--- config.mk ---
export PLATFORM = ihp-sg13g2
export DESIGN_NAME = fe_queue
export DESIGN_NICKNAME = d
export VERILOG_FILES = /design/src/rtl/qu_common_pkg.sv /design/src/rtl/fe_queue_prefix_count.sv /design/src/rtl/fe_queue.sv
export SDC_FILE = /design/constraint.sdc
export NUM_CORES = 1
export LEC_CHECK = 0
export CORE_MARGIN = 17
export CORE_UTILIZATION = 69
export DETAILED_ROUTE_END_ITERATION = 8
export DONT_BUFFER_PORTS = 1
export PLACE_DENSITY = 0.88
export SLEW_MARGIN = 30
export SYNTH_ARGS = -nofsm -noshare
export SYNTH_HDL_FRONTEND = slang
export SYNTH_SLANG_ARGS = --single-unit
--- constraint.sdc ---
create_clock -name clk -period 4.4 [get_ports clk]
set_clock_uncertainty 0.2 [all_clocks]
set_input_delay 0.88 -clock clk [delete_from_list [all_inputs] [get_ports clk]]
set_output_delay 0.88 -clock clk [all_outputs]
set_load 0.1 [all_outputs]
--- src/rtl/qu_common_pkg.sv ---
`default_nettype none
// ============================================================================
//  Module   : qu_common (package)
//  Purpose  : Shared widths, front-end queue defaults and the modular pointer
//             helper used by the queue, ROB and reservation-station logic.
//  Contents : QU_INSTR_WIDTH, QU_FEQ_DEPTH, QU_FEQ_ENQ_LANES,
//             QU_FEQ_DEQ_LANES, qu_wrap_add()
//  Revision : 1.0  initial release
// ============================================================================
package qu_common;

    localparam int unsigned QU_INSTR_WIDTH   = 32;
    localparam int unsigned QU_FEQ_DEPTH     = 16;
    localparam int unsigned QU_FEQ_ENQ_LANES = 2;
    localparam int unsigned QU_FEQ_DEQ_LANES = 2;

    // Modular pointer advance for any depth, power of two or not.
    // Callers guarantee ptr < depth and n <= depth, so one conditional
    // subtract is enough.
    function automatic int unsigned qu_wrap_add(input int unsigned ptr,
                                                input int unsigned n,
                                                input int unsigned depth);
        int unsigned sum;
        sum = ptr + n;
        if (sum >= depth) begin
            sum = sum - depth;
        end
        return sum;
    endfunction

endpackage
`default_nettype wire

--- src/rtl/fe_queue_prefix_count.sv ---
`default_nettype none
// ============================================================================
//  Module   : prefix_count
//  Purpose  : Counts the contiguous run of 1s starting at bit 0.
//  Ports    : bits  in  WIDTH              request vector, bit 0 oldest
//             count out $clog2(WIDTH+1)   length of the leading run of 1s
//  Revision : 1.0  initial release
// ============================================================================
module prefix_count #(
    parameter int unsigned WIDTH = 2
) (
    input  logic [WIDTH-1:0]         bits,
    output logic [$clog2(WIDTH+1)-1:0] count
);

    localparam int unsigned CW = $clog2(WIDTH + 1);

    logic w_run;

    always_comb begin
        w_run = 1'b1;
        count = '0;
        for (int i = 0; i < WIDTH; i++) begin
            // Once a 0 is seen the run is broken and later 1s are ignored.
            w_run = w_run & bits[i];
            if (w_run) begin
                count = count + CW'(1);
            end
        end
    end

endmodule
`default_nettype wire

--- src/rtl/fe_queue.sv ---
`default_nettype none
// ============================================================================
//  Module   : fe_queue
//  Purpose  : Multi-lane in-order front-end queue, first-word-fall-through,
//             single-cycle flush, occupancy reporting for stall generation.
//  Ports    : clk, rst (async, active-low), flush
//             enq_valid/enq_data  in   up to ENQ_LANES pushes, lane 0 oldest
//             enq_ready           out  room for a full ENQ_LANES group
//             deq_valid/deq_data  out  head+0 .. head+DEQ_LANES-1
//             deq_pop             in   number of entries consumed
//             count/empty/full/almost_full  occupancy status
//             underflow_err       out  sticky, set when deq_pop > count
//  Revision : 1.0  initial release
// ============================================================================
module fe_queue
    import qu_common::*;
#(
    parameter int unsigned DATA_WIDTH   = QU_INSTR_WIDTH,
    parameter int unsigned DEPTH        = QU_FEQ_DEPTH,
    parameter int unsigned ENQ_LANES    = QU_FEQ_ENQ_LANES,
    parameter int unsigned DEQ_LANES    = QU_FEQ_DEQ_LANES,
    parameter int unsigned AF_THRESHOLD = DEPTH - ENQ_LANES
) (
    input  logic                            clk,
    input  logic                            rst,
    input  logic                            flush,
    input  logic [ENQ_LANES-1:0]            enq_valid,
    input  logic [ENQ_LANES*DATA_WIDTH-1:0] enq_data,
    output logic                            enq_ready,
    output logic [DEQ_LANES-1:0]            deq_valid,
    output logic [DEQ_LANES*DATA_WIDTH-1:0] deq_data,
    input  logic [$clog2(DEQ_LANES+1)-1:0]  deq_pop,
    output logic [$clog2(DEPTH+1)-1:0]      count,
    output logic                            empty,
    output logic                            full,
    output logic                            almost_full,
    output logic                            underflow_err
);

    localparam int unsigned PTR_W = $clog2(DEPTH);
    localparam int unsigned CNT_W = $clog2(DEPTH + 1);
    localparam int unsigned ENQ_W = $clog2(ENQ_LANES + 1);

    localparam logic [CNT_W-1:0] C_ENQ_LIMIT = CNT_W'(DEPTH - ENQ_LANES);
    localparam logic [CNT_W-1:0] C_DEPTH     = CNT_W'(DEPTH);

    logic [DATA_WIDTH-1:0] r_mem [DEPTH];
    logic [PTR_W-1:0]      r_head;
    logic [PTR_W-1:0]      r_tail;
    logic [CNT_W-1:0]      r_count;
    logic                  r_underflow;

    logic [ENQ_W-1:0]      w_run_len;
    logic [ENQ_W-1:0]      w_n_enq;
    logic [CNT_W-1:0]      w_pop_req;
    logic [CNT_W-1:0]      w_n_pop;
    logic                  w_underflow;

    // ---------------------------------------------------------------------
    // Push / pop counts
    // ---------------------------------------------------------------------
    prefix_count #(
        .WIDTH (ENQ_LANES)
    ) u_prefix_count (
        .bits  (enq_valid),
        .count (w_run_len)
    );

    // Ready looks at registered occupancy only, so a same-cycle pop can
    // never open the door for a push (no deq_pop -> enq_ready path).
    assign enq_ready   = (r_count <= C_ENQ_LIMIT);
    assign w_n_enq     = enq_ready ? w_run_len : '0;

    assign w_pop_req   = CNT_W'(deq_pop);
    assign w_underflow = (w_pop_req > r_count);
    assign w_n_pop     = w_underflow ? r_count : w_pop_req;

    // ---------------------------------------------------------------------
    // Pointer, count and sticky error state
    // ---------------------------------------------------------------------
    always_ff @(posedge clk or negedge rst) begin
        if (!rst) begin
            r_head      <= '0;
            r_tail      <= '0;
            r_count     <= '0;
            r_underflow <= 1'b0;
        end else if (flush) begin
            r_head      <= '0;
            r_tail      <= '0;
            r_count     <= '0;
            r_underflow <= 1'b0;
        end else begin
            r_head      <= PTR_W'(qu_wrap_add(32'(r_head), 32'(w_n_pop), DEPTH));
            r_tail      <= PTR_W'(qu_wrap_add(32'(r_tail), 32'(w_n_enq), DEPTH));
            r_count     <= r_count + CNT_W'(w_n_enq) - w_n_pop;
            r_underflow <= r_underflow | w_underflow;
        end
    end

    // ---------------------------------------------------------------------
    // Storage: ENQ_LANES write ports, no reset on the data array
    // ---------------------------------------------------------------------
    always_ff @(posedge clk) begin
        for (int i = 0; i < ENQ_LANES; i++) begin
            if (!flush && (ENQ_W'(i) < w_n_enq)) begin
                r_mem[PTR_W'(qu_wrap_add(32'(r_tail), unsigned'(i), DEPTH))]
                    <= enq_data[i*DATA_WIDTH +: DATA_WIDTH];
            end
        end
    end

    // ---------------------------------------------------------------------
    // Dequeue read ports: data forced to zero on lanes without an entry
    // ---------------------------------------------------------------------
    generate
        for (genvar g = 0; g < DEQ_LANES; g++) begin : g_deq
            logic [PTR_W-1:0] w_rd_idx;
            assign w_rd_idx     = PTR_W'(qu_wrap_add(32'(r_head), g, DEPTH));
            assign deq_valid[g] = (r_count > CNT_W'(g));
            assign deq_data[g*DATA_WIDTH +: DATA_WIDTH] =
                deq_valid[g] ? r_mem[w_rd_idx] : '0;
        end
    endgenerate

    // ---------------------------------------------------------------------
    // Status
    // ---------------------------------------------------------------------
    assign count         = r_count;
    assign empty         = (r_count == '0);
    assign full          = (r_count == C_DEPTH);
    assign almost_full   = (32'(r_count) >= AF_THRESHOLD);
    assign underflow_err = r_underflow;

endmodule
`default_nettype wire

==> flow_summary.toml, run 1 <==
[worst_setup_path]
critPathLaunch = "r_head[1]"
required_ns = 3.32
timing.rr.start = "count[0]"
r2r-end = "r_mem[5][22]"
startpoint_type = "register"
r2r_cells = 10
rrSetupSlack_ns = 0.79
arrival_ns = 2.80
timing_worst_setup_path_type = "reg2out"
critPathCapture = "deq_data[8]"
crit_fanout = 8
endpoint_kind = "primary output"

[timing]
worst_slew_pin_slew_ns = 0.9670
drv_fanout = 1
fin_ws_ns = 0.5193
timing_hold_violations_final = 0
timing.slew.headroom_pct = 61.44
min_period_ns = 3.881
period_share_pct = 88.20
drv_slew = 0
clock.fmax_ghz = 0.2577
finalSetupViolCount = 0
rsz0062_at_grt = "no"
setup-tns-final_ns = 0

[cells_and_area]
num_antenna_cells = 0
final_nets = 4263
area_delta_synth_final_pct = 13.29
final_common_cell = "dfrbpq_1"
final_cell_mix = "dfrbpq_1, tiehi, a21oi_1"
drive_gt1_share_pct = 4.376

[placed_design]
dp.final_hpwl_um = 113300
place_ws_ns = 1.002
io_buffers = 0
gp_congestion = 0.5162

[pwr]
internal-power_w = 0.01355
sw_frac_of_total_pct = 30.52
combPwrFrac_pct = 34.0
vdd_drop_max_v = 0.005867
total_leakage_power_nw = 1694
p_switching_w = 0.005953
sequentialPowerShare_pct = 41.3
power.density_mw_per_mm2 = 283.3
pwr-share-clk_pct = 24.6

[status]
run_status = "finished with violations"
violations = "fanout limit"

[die]
nWellTaps = 0
die_x_um = 330.8
core_mm2 = 0.08732
initial_core_util_pct = 69.61
die-height_um = 330.8
io_pins = 147
rows = 78
die_area_mm2 = 0.1094

[yosys]
ys_seq_area_share_pct = 42.40
netlist_area_mm2 = 0.06078
yosys_register_bits = 526
synth_area_per_cell_um2 = 16.87
yosysWarnings = 1
synthCells = 3603
yosysUniqueCellTypes = 37

[cts]
clock-sinks = 526
cts_setup_buffers = 0
clockRootBuffer = "buf_16"
cts_made_buffers = 83
worstSkewPairLatency_ns = 0.33
hold_buffers = 0
h-tree-depth = 4
clkTransAtPathRegs_ns = 0.03
cts_tree = "built"
cts.repair.resized = 0
clock_path_buffers = 3

[global_route]
grt_pass1_wl_um = 238600
antenna_found_initial = 0
grt_max_degree = 19
track_usage_pct = 19.05
grt_overflow = 0
grt_pass1_vias = 28930

[hold_path]
worstHoldStart = "r_mem[13][3]"
min_path_type = "reg2reg"

[route]
vias = 31450
drtIter0Drc = 3354
wire_per_inst_um = 39.04
vias_per_cell = 7.480
ant_nets = 0
totalWireLength_um = 164200
drc_errors = 0
firstDrtPassIters = 7

[flow_run]
drv_cap = 0
power by group through the flow:
stage | logic (W) | registers [W] | clock network [W]
after floorplan | 0.00504 | 0.00789 | 0
after global placement | 0.00632 | 0.00803 | 0
after detailed placement | 0.00643 | 0.00807 | 0
after CTS | 0.00655 | 0.00804 | 0.00474
after global routing | 0.00691 | 0.00811 | 0.00492
final | 0.00664 | 0.00806 | 0.00481
cell usage after synthesis (all sizes together):
library cell / n / area share (%)
dfrbpq: 526 / 42
a21oi: 496 / 7.4
buf: 457 / 6.4
mux2: 455 / 14
nand2: 435 / 5.2
nor2: 416 / 5.0
a22oi: 203 / 3.6
and2: 148 / 2.2
mux4: 145 / 9.1
nor2b: 109 / 1.6
nor3: 71 / 1.1
nand2b: 33 / 0.49
o21ai: 31 / 0.46
xnor2: 12 / 0.29
inv: 10 / 0.099
nand3: 9 / 0.13
nand3b: 9 / 0.19
or2: 9 / 0.13
nor4: 6 / 0.14
nand4: 5 / 0.090
or3: 4 / 0.087
xor2: 4 / 0.096
a221oi: 3 / 0.072
or4: 3 / 0.072
a21o: 1 / 0.021
and3: 1 / 0.021
and4: 1 / 0.027
tiehi: 1 / 0.012
registers in the layout, summed over array words and instances, names as in the netlist:
signal,cells
r_mem,512
count,5
r_head,4
r_tail,4
underflow_err,1
worst min-delay path by stage:
stage,to,cells past startpoint
final,r_mem[13][3],2
after global routing,r_mem[15][5],2
after CTS,r_mem[13][21],2
after detailed placement,r_mem[1][3],2
after global placement,r_mem[9][4],2
after floorplan,r_mem[1][10],2
final cells by class:
type	count	area, µm²
sequential	526	25770
timing repair buffer	450	3845
multi-input combinational	2609	31060
inverter	10	59.88
fill	3114	18460
clock buffer	97	4400
clock inverter	1	7.258
tie	512	3716
metal layers:
metal,track usage [%],wire [µm],part of all wire (%),vias up
Metal1,-,-,-,13750
Metal2,45.09,71110,43,14750
Metal5,0.3270,1480,0.90,-
Metal4,3.137,21160,13,136
Metal3,29.44,70420,43,2816
logic make-up after synthesis:
family          count (synthesis)  synth area share (%)
buf+inv                       467                 6.485
simple gates                 1259                 16.46
flops                         526                 42.40
other cells                     1               0.01194
mux                           600                 22.68
compound gates                734                 11.58
xor+xnor                       16                0.3821
worst max-delay path, stage by stage (launching register included):
cell,delay (ns)
dfrbpq_1,0.25
buf_1,0.21
buf_1,0.29
buf_1,0.22
buf_1,0.23
buf_1,0.25
buf_1,0.22
mux2_1,0.21
mux4_1,0.21
nand2_1,0.07
a21oi_1,0.08
buf_2,0.22
per-stage QoR:
stage                     utilization [%]  area (µm²)  hold slack, ns  power [W]  std cells
after floorplan                         -       64490         0.06390    0.01293       4114
after global placement              73.81       64450         0.07450    0.01435       4107
after detailed placement            73.81       64450         0.07777    0.01450       4107
after CTS                           78.86       68860         0.08603    0.01934       4205
after global routing                78.86       68860         0.09893    0.01993       4205
final                               78.86       68860         0.08605    0.01951       4205
(Power assumes the default switching activity.)
==> run 2: changes to the inputs <==
- ABC_AREA: unset -> 1
- PLACE_DENSITY: 0.88 -> 0.89
==> run 2 against run 1 <==
Net effect: critical endpoint is now deq_data[50]; the run still ends with fanout limit unresolved; critical path type unchanged; clock power about the same; setup slack got worse by 0.082 ns; synthesized cell count increased by 12%; final cell count increased by 11%.
==> flow_summary.toml, run 2 <==
[status]
run_status = "finished with violations"
violations = "fanout limit"

[worst_setup_path]
timing_worst_setup_path_type = "reg2out"
timing.rr.start = "count[3]"
crit_fanout = 8
critPathLaunch = "r_head[0]"
required_ns = 3.32
startpoint_type = "register"
rrSetupSlack_ns = 1.16
r2r_cells = 13
arrival_ns = 2.88
endpoint_kind = "primary output"
critPathCapture = "deq_data[50]"
r2r-end = "r_mem[1][8]"

[die]
die_area_mm2 = 0.1040
rows = 75
die_x_um = 322.5
io_pins = 147
die-height_um = 322.5
core_mm2 = 0.08165
initial_core_util_pct = 70.34
nWellTaps = 0

[global_route]
grt_pass1_wl_um = 258800
track_usage_pct = 21.90
grt_pass1_vias = 32410
antenna_found_initial = 0
grt_max_degree = 17
grt_overflow = 0

[cells_and_area]
design_area_mm2 = 0.06478
final_cell_mix = "a22oi_1, o21ai_1, inv_1"
largest_reg_flops = 512
drive_gt1_share_pct = 5.296
final_common_cell = "a22oi_1"
final_nets = 4741
num_antenna_cells = 0
regMostFlops = "r_mem"
area_delta_synth_final_pct = 12.79

[placed_design]
dp.final_hpwl_um = 127500
io_buffers = 0
place_area_mm2 = 0.06038
gp_congestion = 0.5927

[yosys]
ys.flop_type = "dfrbpq_1"
synthCells = 4038
yosys_register_bits = 526
synth_area_per_cell_um2 = 14.22
ys_seq_area_share_pct = 44.89
synth_commonest_cells = "a22oi_1, o21ai_1, inv_1"
synth_top_cell_by_area = "dfrbpq_1"
synth_top_cell_area_share_pct = 44.89
netlist_area_mm2 = 0.05743
yosysWarnings = 1
yosys.cell_count.top_type = "a22oi_1"
yosysUniqueCellTypes = 33
yosys-top-cells-area = "dfrbpq_1, a22oi_1, o21ai_1, inv_1, nand3_1"

[route]
firstDrtPassIters = 6
drc_errors = 0
drtIter0Drc = 5248
ant_nets = 0
wire_per_inst_um = 38.32
totalWireLength_um = 179500
vias_per_cell = 7.658
vias = 35860

[timing]
min_period_ns = 3.963
period_share_pct = 90.07
setup-tns-final_ns = 0
drv_slew = 0
timing.slew.headroom_pct = 59.59
clock.fmax_ghz = 0.2523
worst_slew_pin_slew_ns = 1.013
rsz0062_at_grt = "no"
timing_hold_violations_final = 0
finalSetupViolCount = 0
drv_fanout = 1

[hold_path]
min_path_type = "reg2reg"

[cts]
clockRootBuffer = "buf_16"
cts_tree = "built"
cts_setup_buffers = 0
clock-sinks = 526
h-tree-depth = 4
clkTransAtPathRegs_ns = 0.02
hold_buffers = 0
clock_path_buffers = 3
cts_made_buffers = 83
cts.repair.resized = 0
worstSkewPairLatency_ns = 0.34

[pwr]
total_leakage_power_nw = 1531
p_total_w = 0.02154
power.density_mw_per_mm2 = 332.4
vdd_drop_max_v = 0.009413

[flow_run]
drv_cap = 0
## run 2: cell count changes in the layout (fill, tap and decap cells not counted), sizes merged, moves of 67 or more
| cell | previous run | this run |
|---|---|---|
| inv | 11 | 593 |
| o21ai | 31 | 572 |
| a22oi | 203 | 713 |
| mux2 | 455 | 0 |
| a21oi | 496 | 191 |
| nand3 | 9 | 250 |
| nor2 | 416 | 222 |
| and2 | 148 | 3 |
| mux4 | 145 | 0 |
| nand2 | 435 | 301 |
| nor2b | 109 | 6 |
| nand4 | 5 | 104 |
| buf | 547 | 614 |
## run 2: logic make-up (layout without fill, tap and decap cells)
family	after synthesis	in the layout	synth area share, %
buffers and inverters	1073	1207	14.89
AOI/OAI and AO/OA	1517	1517	26.56
xor gates and xnor gates	6	6	0.1517
and+or+nand+nor	915	915	13.50
DFF	526	526	44.89
other	1	512	0.01264
## run 2: metal layers
layer	vias up	global-route usage, %	wire (µm)
Metal5	-	0.7002	3379
Metal4	354	5.643	32930
Metal3	4237	34.07	76600
Metal2	16040	49.11	66540
Metal1	15230	-	-
## run 2: worst min path at each step
stage | from | to | depth (start not counted)
after detailed placement | r_mem[0][21] | r_mem[0][21] | 2
after floorplan | r_mem[0][0] | r_mem[0][0] | 2
after global routing | r_tail[2] | r_tail[2] | 2
after CTS | r_tail[2] | r_tail[2] | 2
final | r_tail[2] | r_tail[2] | 2
after global placement | r_tail[2] | r_tail[2] | 2
## run 2: power breakdown
part	internal [W]	switching, W
combinational	0.00252	0.00581
sequential	0.00765	0.000762
clock	0.00320	0.00160
total	0.0134	0.00817
## run 2: final cells by class
class | instances | area (µm²)
Tie cell | 512 | 3716
Multi-Input combinational cell | 2438 | 23110
Fill cell | 3163 | 16860
Sequential cell | 526 | 25770
Clock buffer | 97 | 4400
Clock inverter | 1 | 7.258
Inverter | 592 | 3311
Timing Repair Buffer | 517 | 4469
## run 2: critical path: stages (launching register included)
cell and delay (ns):
dfrbpq_1 0.21, nand2_1 0.08, buf_1 0.25, nor2_1 0.12, nor2_1 0.53, inv_1 0.24, buf_1 0.28, buf_1 0.27
nand3_1 0.10, o21ai_1 0.06, a21o_1 0.12, a21oi_1 0.13, buf_8 0.15
## run 2: metrics by stage
stage	util [%]	worst slack (ns)	std cells	hold slack, ns
2_1_floorplan	-	0.8134	4549	0.07756
3_3_place_gp	73.95	1.063	4585	0.09397
3_5_place_dp	73.95	1.053	4585	0.09978
4_1_cts	79.34	0.5820	4683	0.1067
5_1_grt	79.34	0.3326	4683	0.1231
6_report	79.34	0.4371	4683	0.1064
==> run 3: changes to the inputs <==
- CORE_UTILIZATION: 69 -> 70
- CTS_BUF_LIST: unset -> sg13g2_buf_8
- PLACE_DENSITY: 0.89 -> 0.9
==> run 3 against run 2 <==
Net effect: the flow still finishes with violations (fanout limit); critical path type unchanged; fmax is 1.7% lower; setup slack got worse by 0.070 ns; largest power group unchanged; sequential share of layout area increased by 1.3 points; global-route usage down 0.74 points; combinational power decreased by 2%; clock-buffer cell count stayed put; design area fell by 3.3%; critical path depth is 2 lower.
==> flow_summary.toml, run 3 (synthesis gave the netlist of run 2 again) <==
[die]
rows = 75
die_x_um = 320.4
core_mm2 = 0.08110
die-height_um = 320.4
initial_core_util_pct = 70.82
die_area_mm2 = 0.1027
nWellTaps = 0
io_pins = 147

[cells_and_area]
final_common_cell = "a22oi_1"
final_nets = 4743
area_delta_synth_final_pct = 9.126
utilization_pct = 77.28
num_antenna_cells = 0
regMostFlops = "r_mem"
largest_reg_flops = 512
fin_cells = 4686
drive_gt1_share_pct = 5.356
final_cell_mix = "a22oi_1, o21ai_1, inv_1"

[route]
totalWireLength_um = 171400
route.metal3.wl_um = 74260
wl_metal2_um = 64800
wl_metal4_um = 29380
wire_per_inst_um = 36.58
firstDrtPassIters = 5
vias = 35310
drc_errors = 0
drtIter0Drc = 4736
ant_nets = 0
vias_per_cell = 7.535

[cts]
hold_buffers = 0
cts.repair.resized = 0
clockRootBuffer = "buf_8"
clock_path_buffers = 3
clock-sinks = 526
worstSkewPairLatency_ns = 0.37
cts_setup_buffers = 0
h-tree-depth = 4
cts_tree = "built"
cts_made_buffers = 83
clkTransAtPathRegs_ns = 0.03

[global_route]
grt_max_degree = 17
track_usage_pct = 21.16
grt_pass1_wl_um = 249500
grt_overflow = 0
grt_pass1_vias = 32040
antenna_found_initial = 0

[timing]
timing.slew.headroom_pct = 59.28
setup-tns-final_ns = 0
timing_hold_violations_final = 0
finalSetupViolCount = 0
drv_slew = 0
period_share_pct = 91.65
drv_fanout = 1
hold_ws_ns = 0.1148
worst_slew_pin_slew_ns = 1.021
clock.fmax_ghz = 0.2480
min_period_ns = 4.033
rsz0062_at_grt = "no"

[pwr]
power.density_mw_per_mm2 = 311.6
total_leakage_power_nw = 1537
combPwrFrac_pct = 41.9
vdd_drop_max_v = 0.008054
p_switching_w = 0.007767
p_total_w = 0.01953
sw_frac_of_total_pct = 39.77
sequentialPowerShare_pct = 43.2
pwr-share-clk_pct = 15.0
internal-power_w = 0.01176

[worst_setup_path]
crit_fanout = 8
worstPathBufferInverterCount = 5
arrival_ns = 2.95
timing_worst_setup_path_type = "reg2out"
endpoint_kind = "primary output"
timing.rr.start = "count[3]"
critPathLaunch = "count[2]"
crit_family = "simple AND/OR/NAND/NOR gates"
r2r-end = "r_mem[15][8]"
r2r_cells = 14
slowest_delay_ns = 0.68
path_cells = "nor2_1, inv_2, nor2_2, inv_2, nor2_2, inv_1, nor2_1, buf_2, a21oi_1, buf_2"
required_ns = 3.32
startpoint_type = "register"
critPathCapture = "deq_data[21]"
crit_cells = 10
cp_slowest_cell = "nor2_1"
rrSetupSlack_ns = 0.76

[placed_design]
dp_cells = 4587
gp_congestion = 0.6062
io_buffers = 0
dp.final_hpwl_um = 127600

[hold_path]
min_path_type = "reg2reg"

[status]
run_status = "finished with violations"
violations = "fanout limit"

[flow_run]
drv_cap = 0
## run 3: metrics by stage
stage          cell area, µm²  setup WS, ns
6_report                62680        0.3673
2_1_floorplan           61140        0.8134
4_1_cts                 62680        0.3986
3_5_place_dp            60380        0.8355
5_1_grt                 62680        0.2731
3_3_place_gp            60380        0.8785
## run 3: layout make-up
| type | instances | area (µm²) |
|---|---|---|
| Tie cell | 512 | 3716 |
| Clock buffer | 97 | 2288 |
| Multi-Input combinational cell | 2438 | 23110 |
| Sequential cell | 526 | 25770 |
| Inverter | 592 | 3311 |
| Clock inverter | 2 | 10.89 |
| Timing Repair Buffer | 519 | 4471 |
| Fill cell | 3408 | 18430 |
## run 3: metal layers
metal	up-vias	share of wire (%)	GRT usage (%)
Metal5	-	1.7	0.4436
Metal4	356	17	4.801
Metal3	3882	43	33.48
Metal2	15820	38	47.73
Metal1	15250	-	-
## run 3: power by group through the flow
stage	Sequential, W	Combinational, W	Clock, W
after floorplan	0.00812	0.00564	0
after global placement	0.00841	0.00777	0
after detailed placement	0.00844	0.00791	0
after CTS	0.00839	0.00798	0.00286
after global routing	0.00849	0.00859	0.00304
final	0.00843	0.00818	0.00292
## run 3: how the worst min path moves through the flow
stage                  startpoint             to  depth (start not counted)
finish                  r_tail[2]      r_tail[2]                          2
global route        r_mem[11][24]  r_mem[11][24]                          2
CTS                     r_tail[2]      r_tail[2]                          2
detailed placement   r_mem[5][21]   r_mem[5][21]                          2
global placement        r_tail[2]      r_tail[2]                          2
floorplan             r_mem[0][0]    r_mem[0][0]                          2
## run 3: worst register-to-register path, delay by kind of cell (launching register included)
family / cells / stage delay (ns)
AND/OR/NAND/NOR: 9 / 1.86
buffers and inverters: 4 / 0.92
flip-flops: 1 / 0.44
AO/OA/AOI/OAI: 1 / 0.11
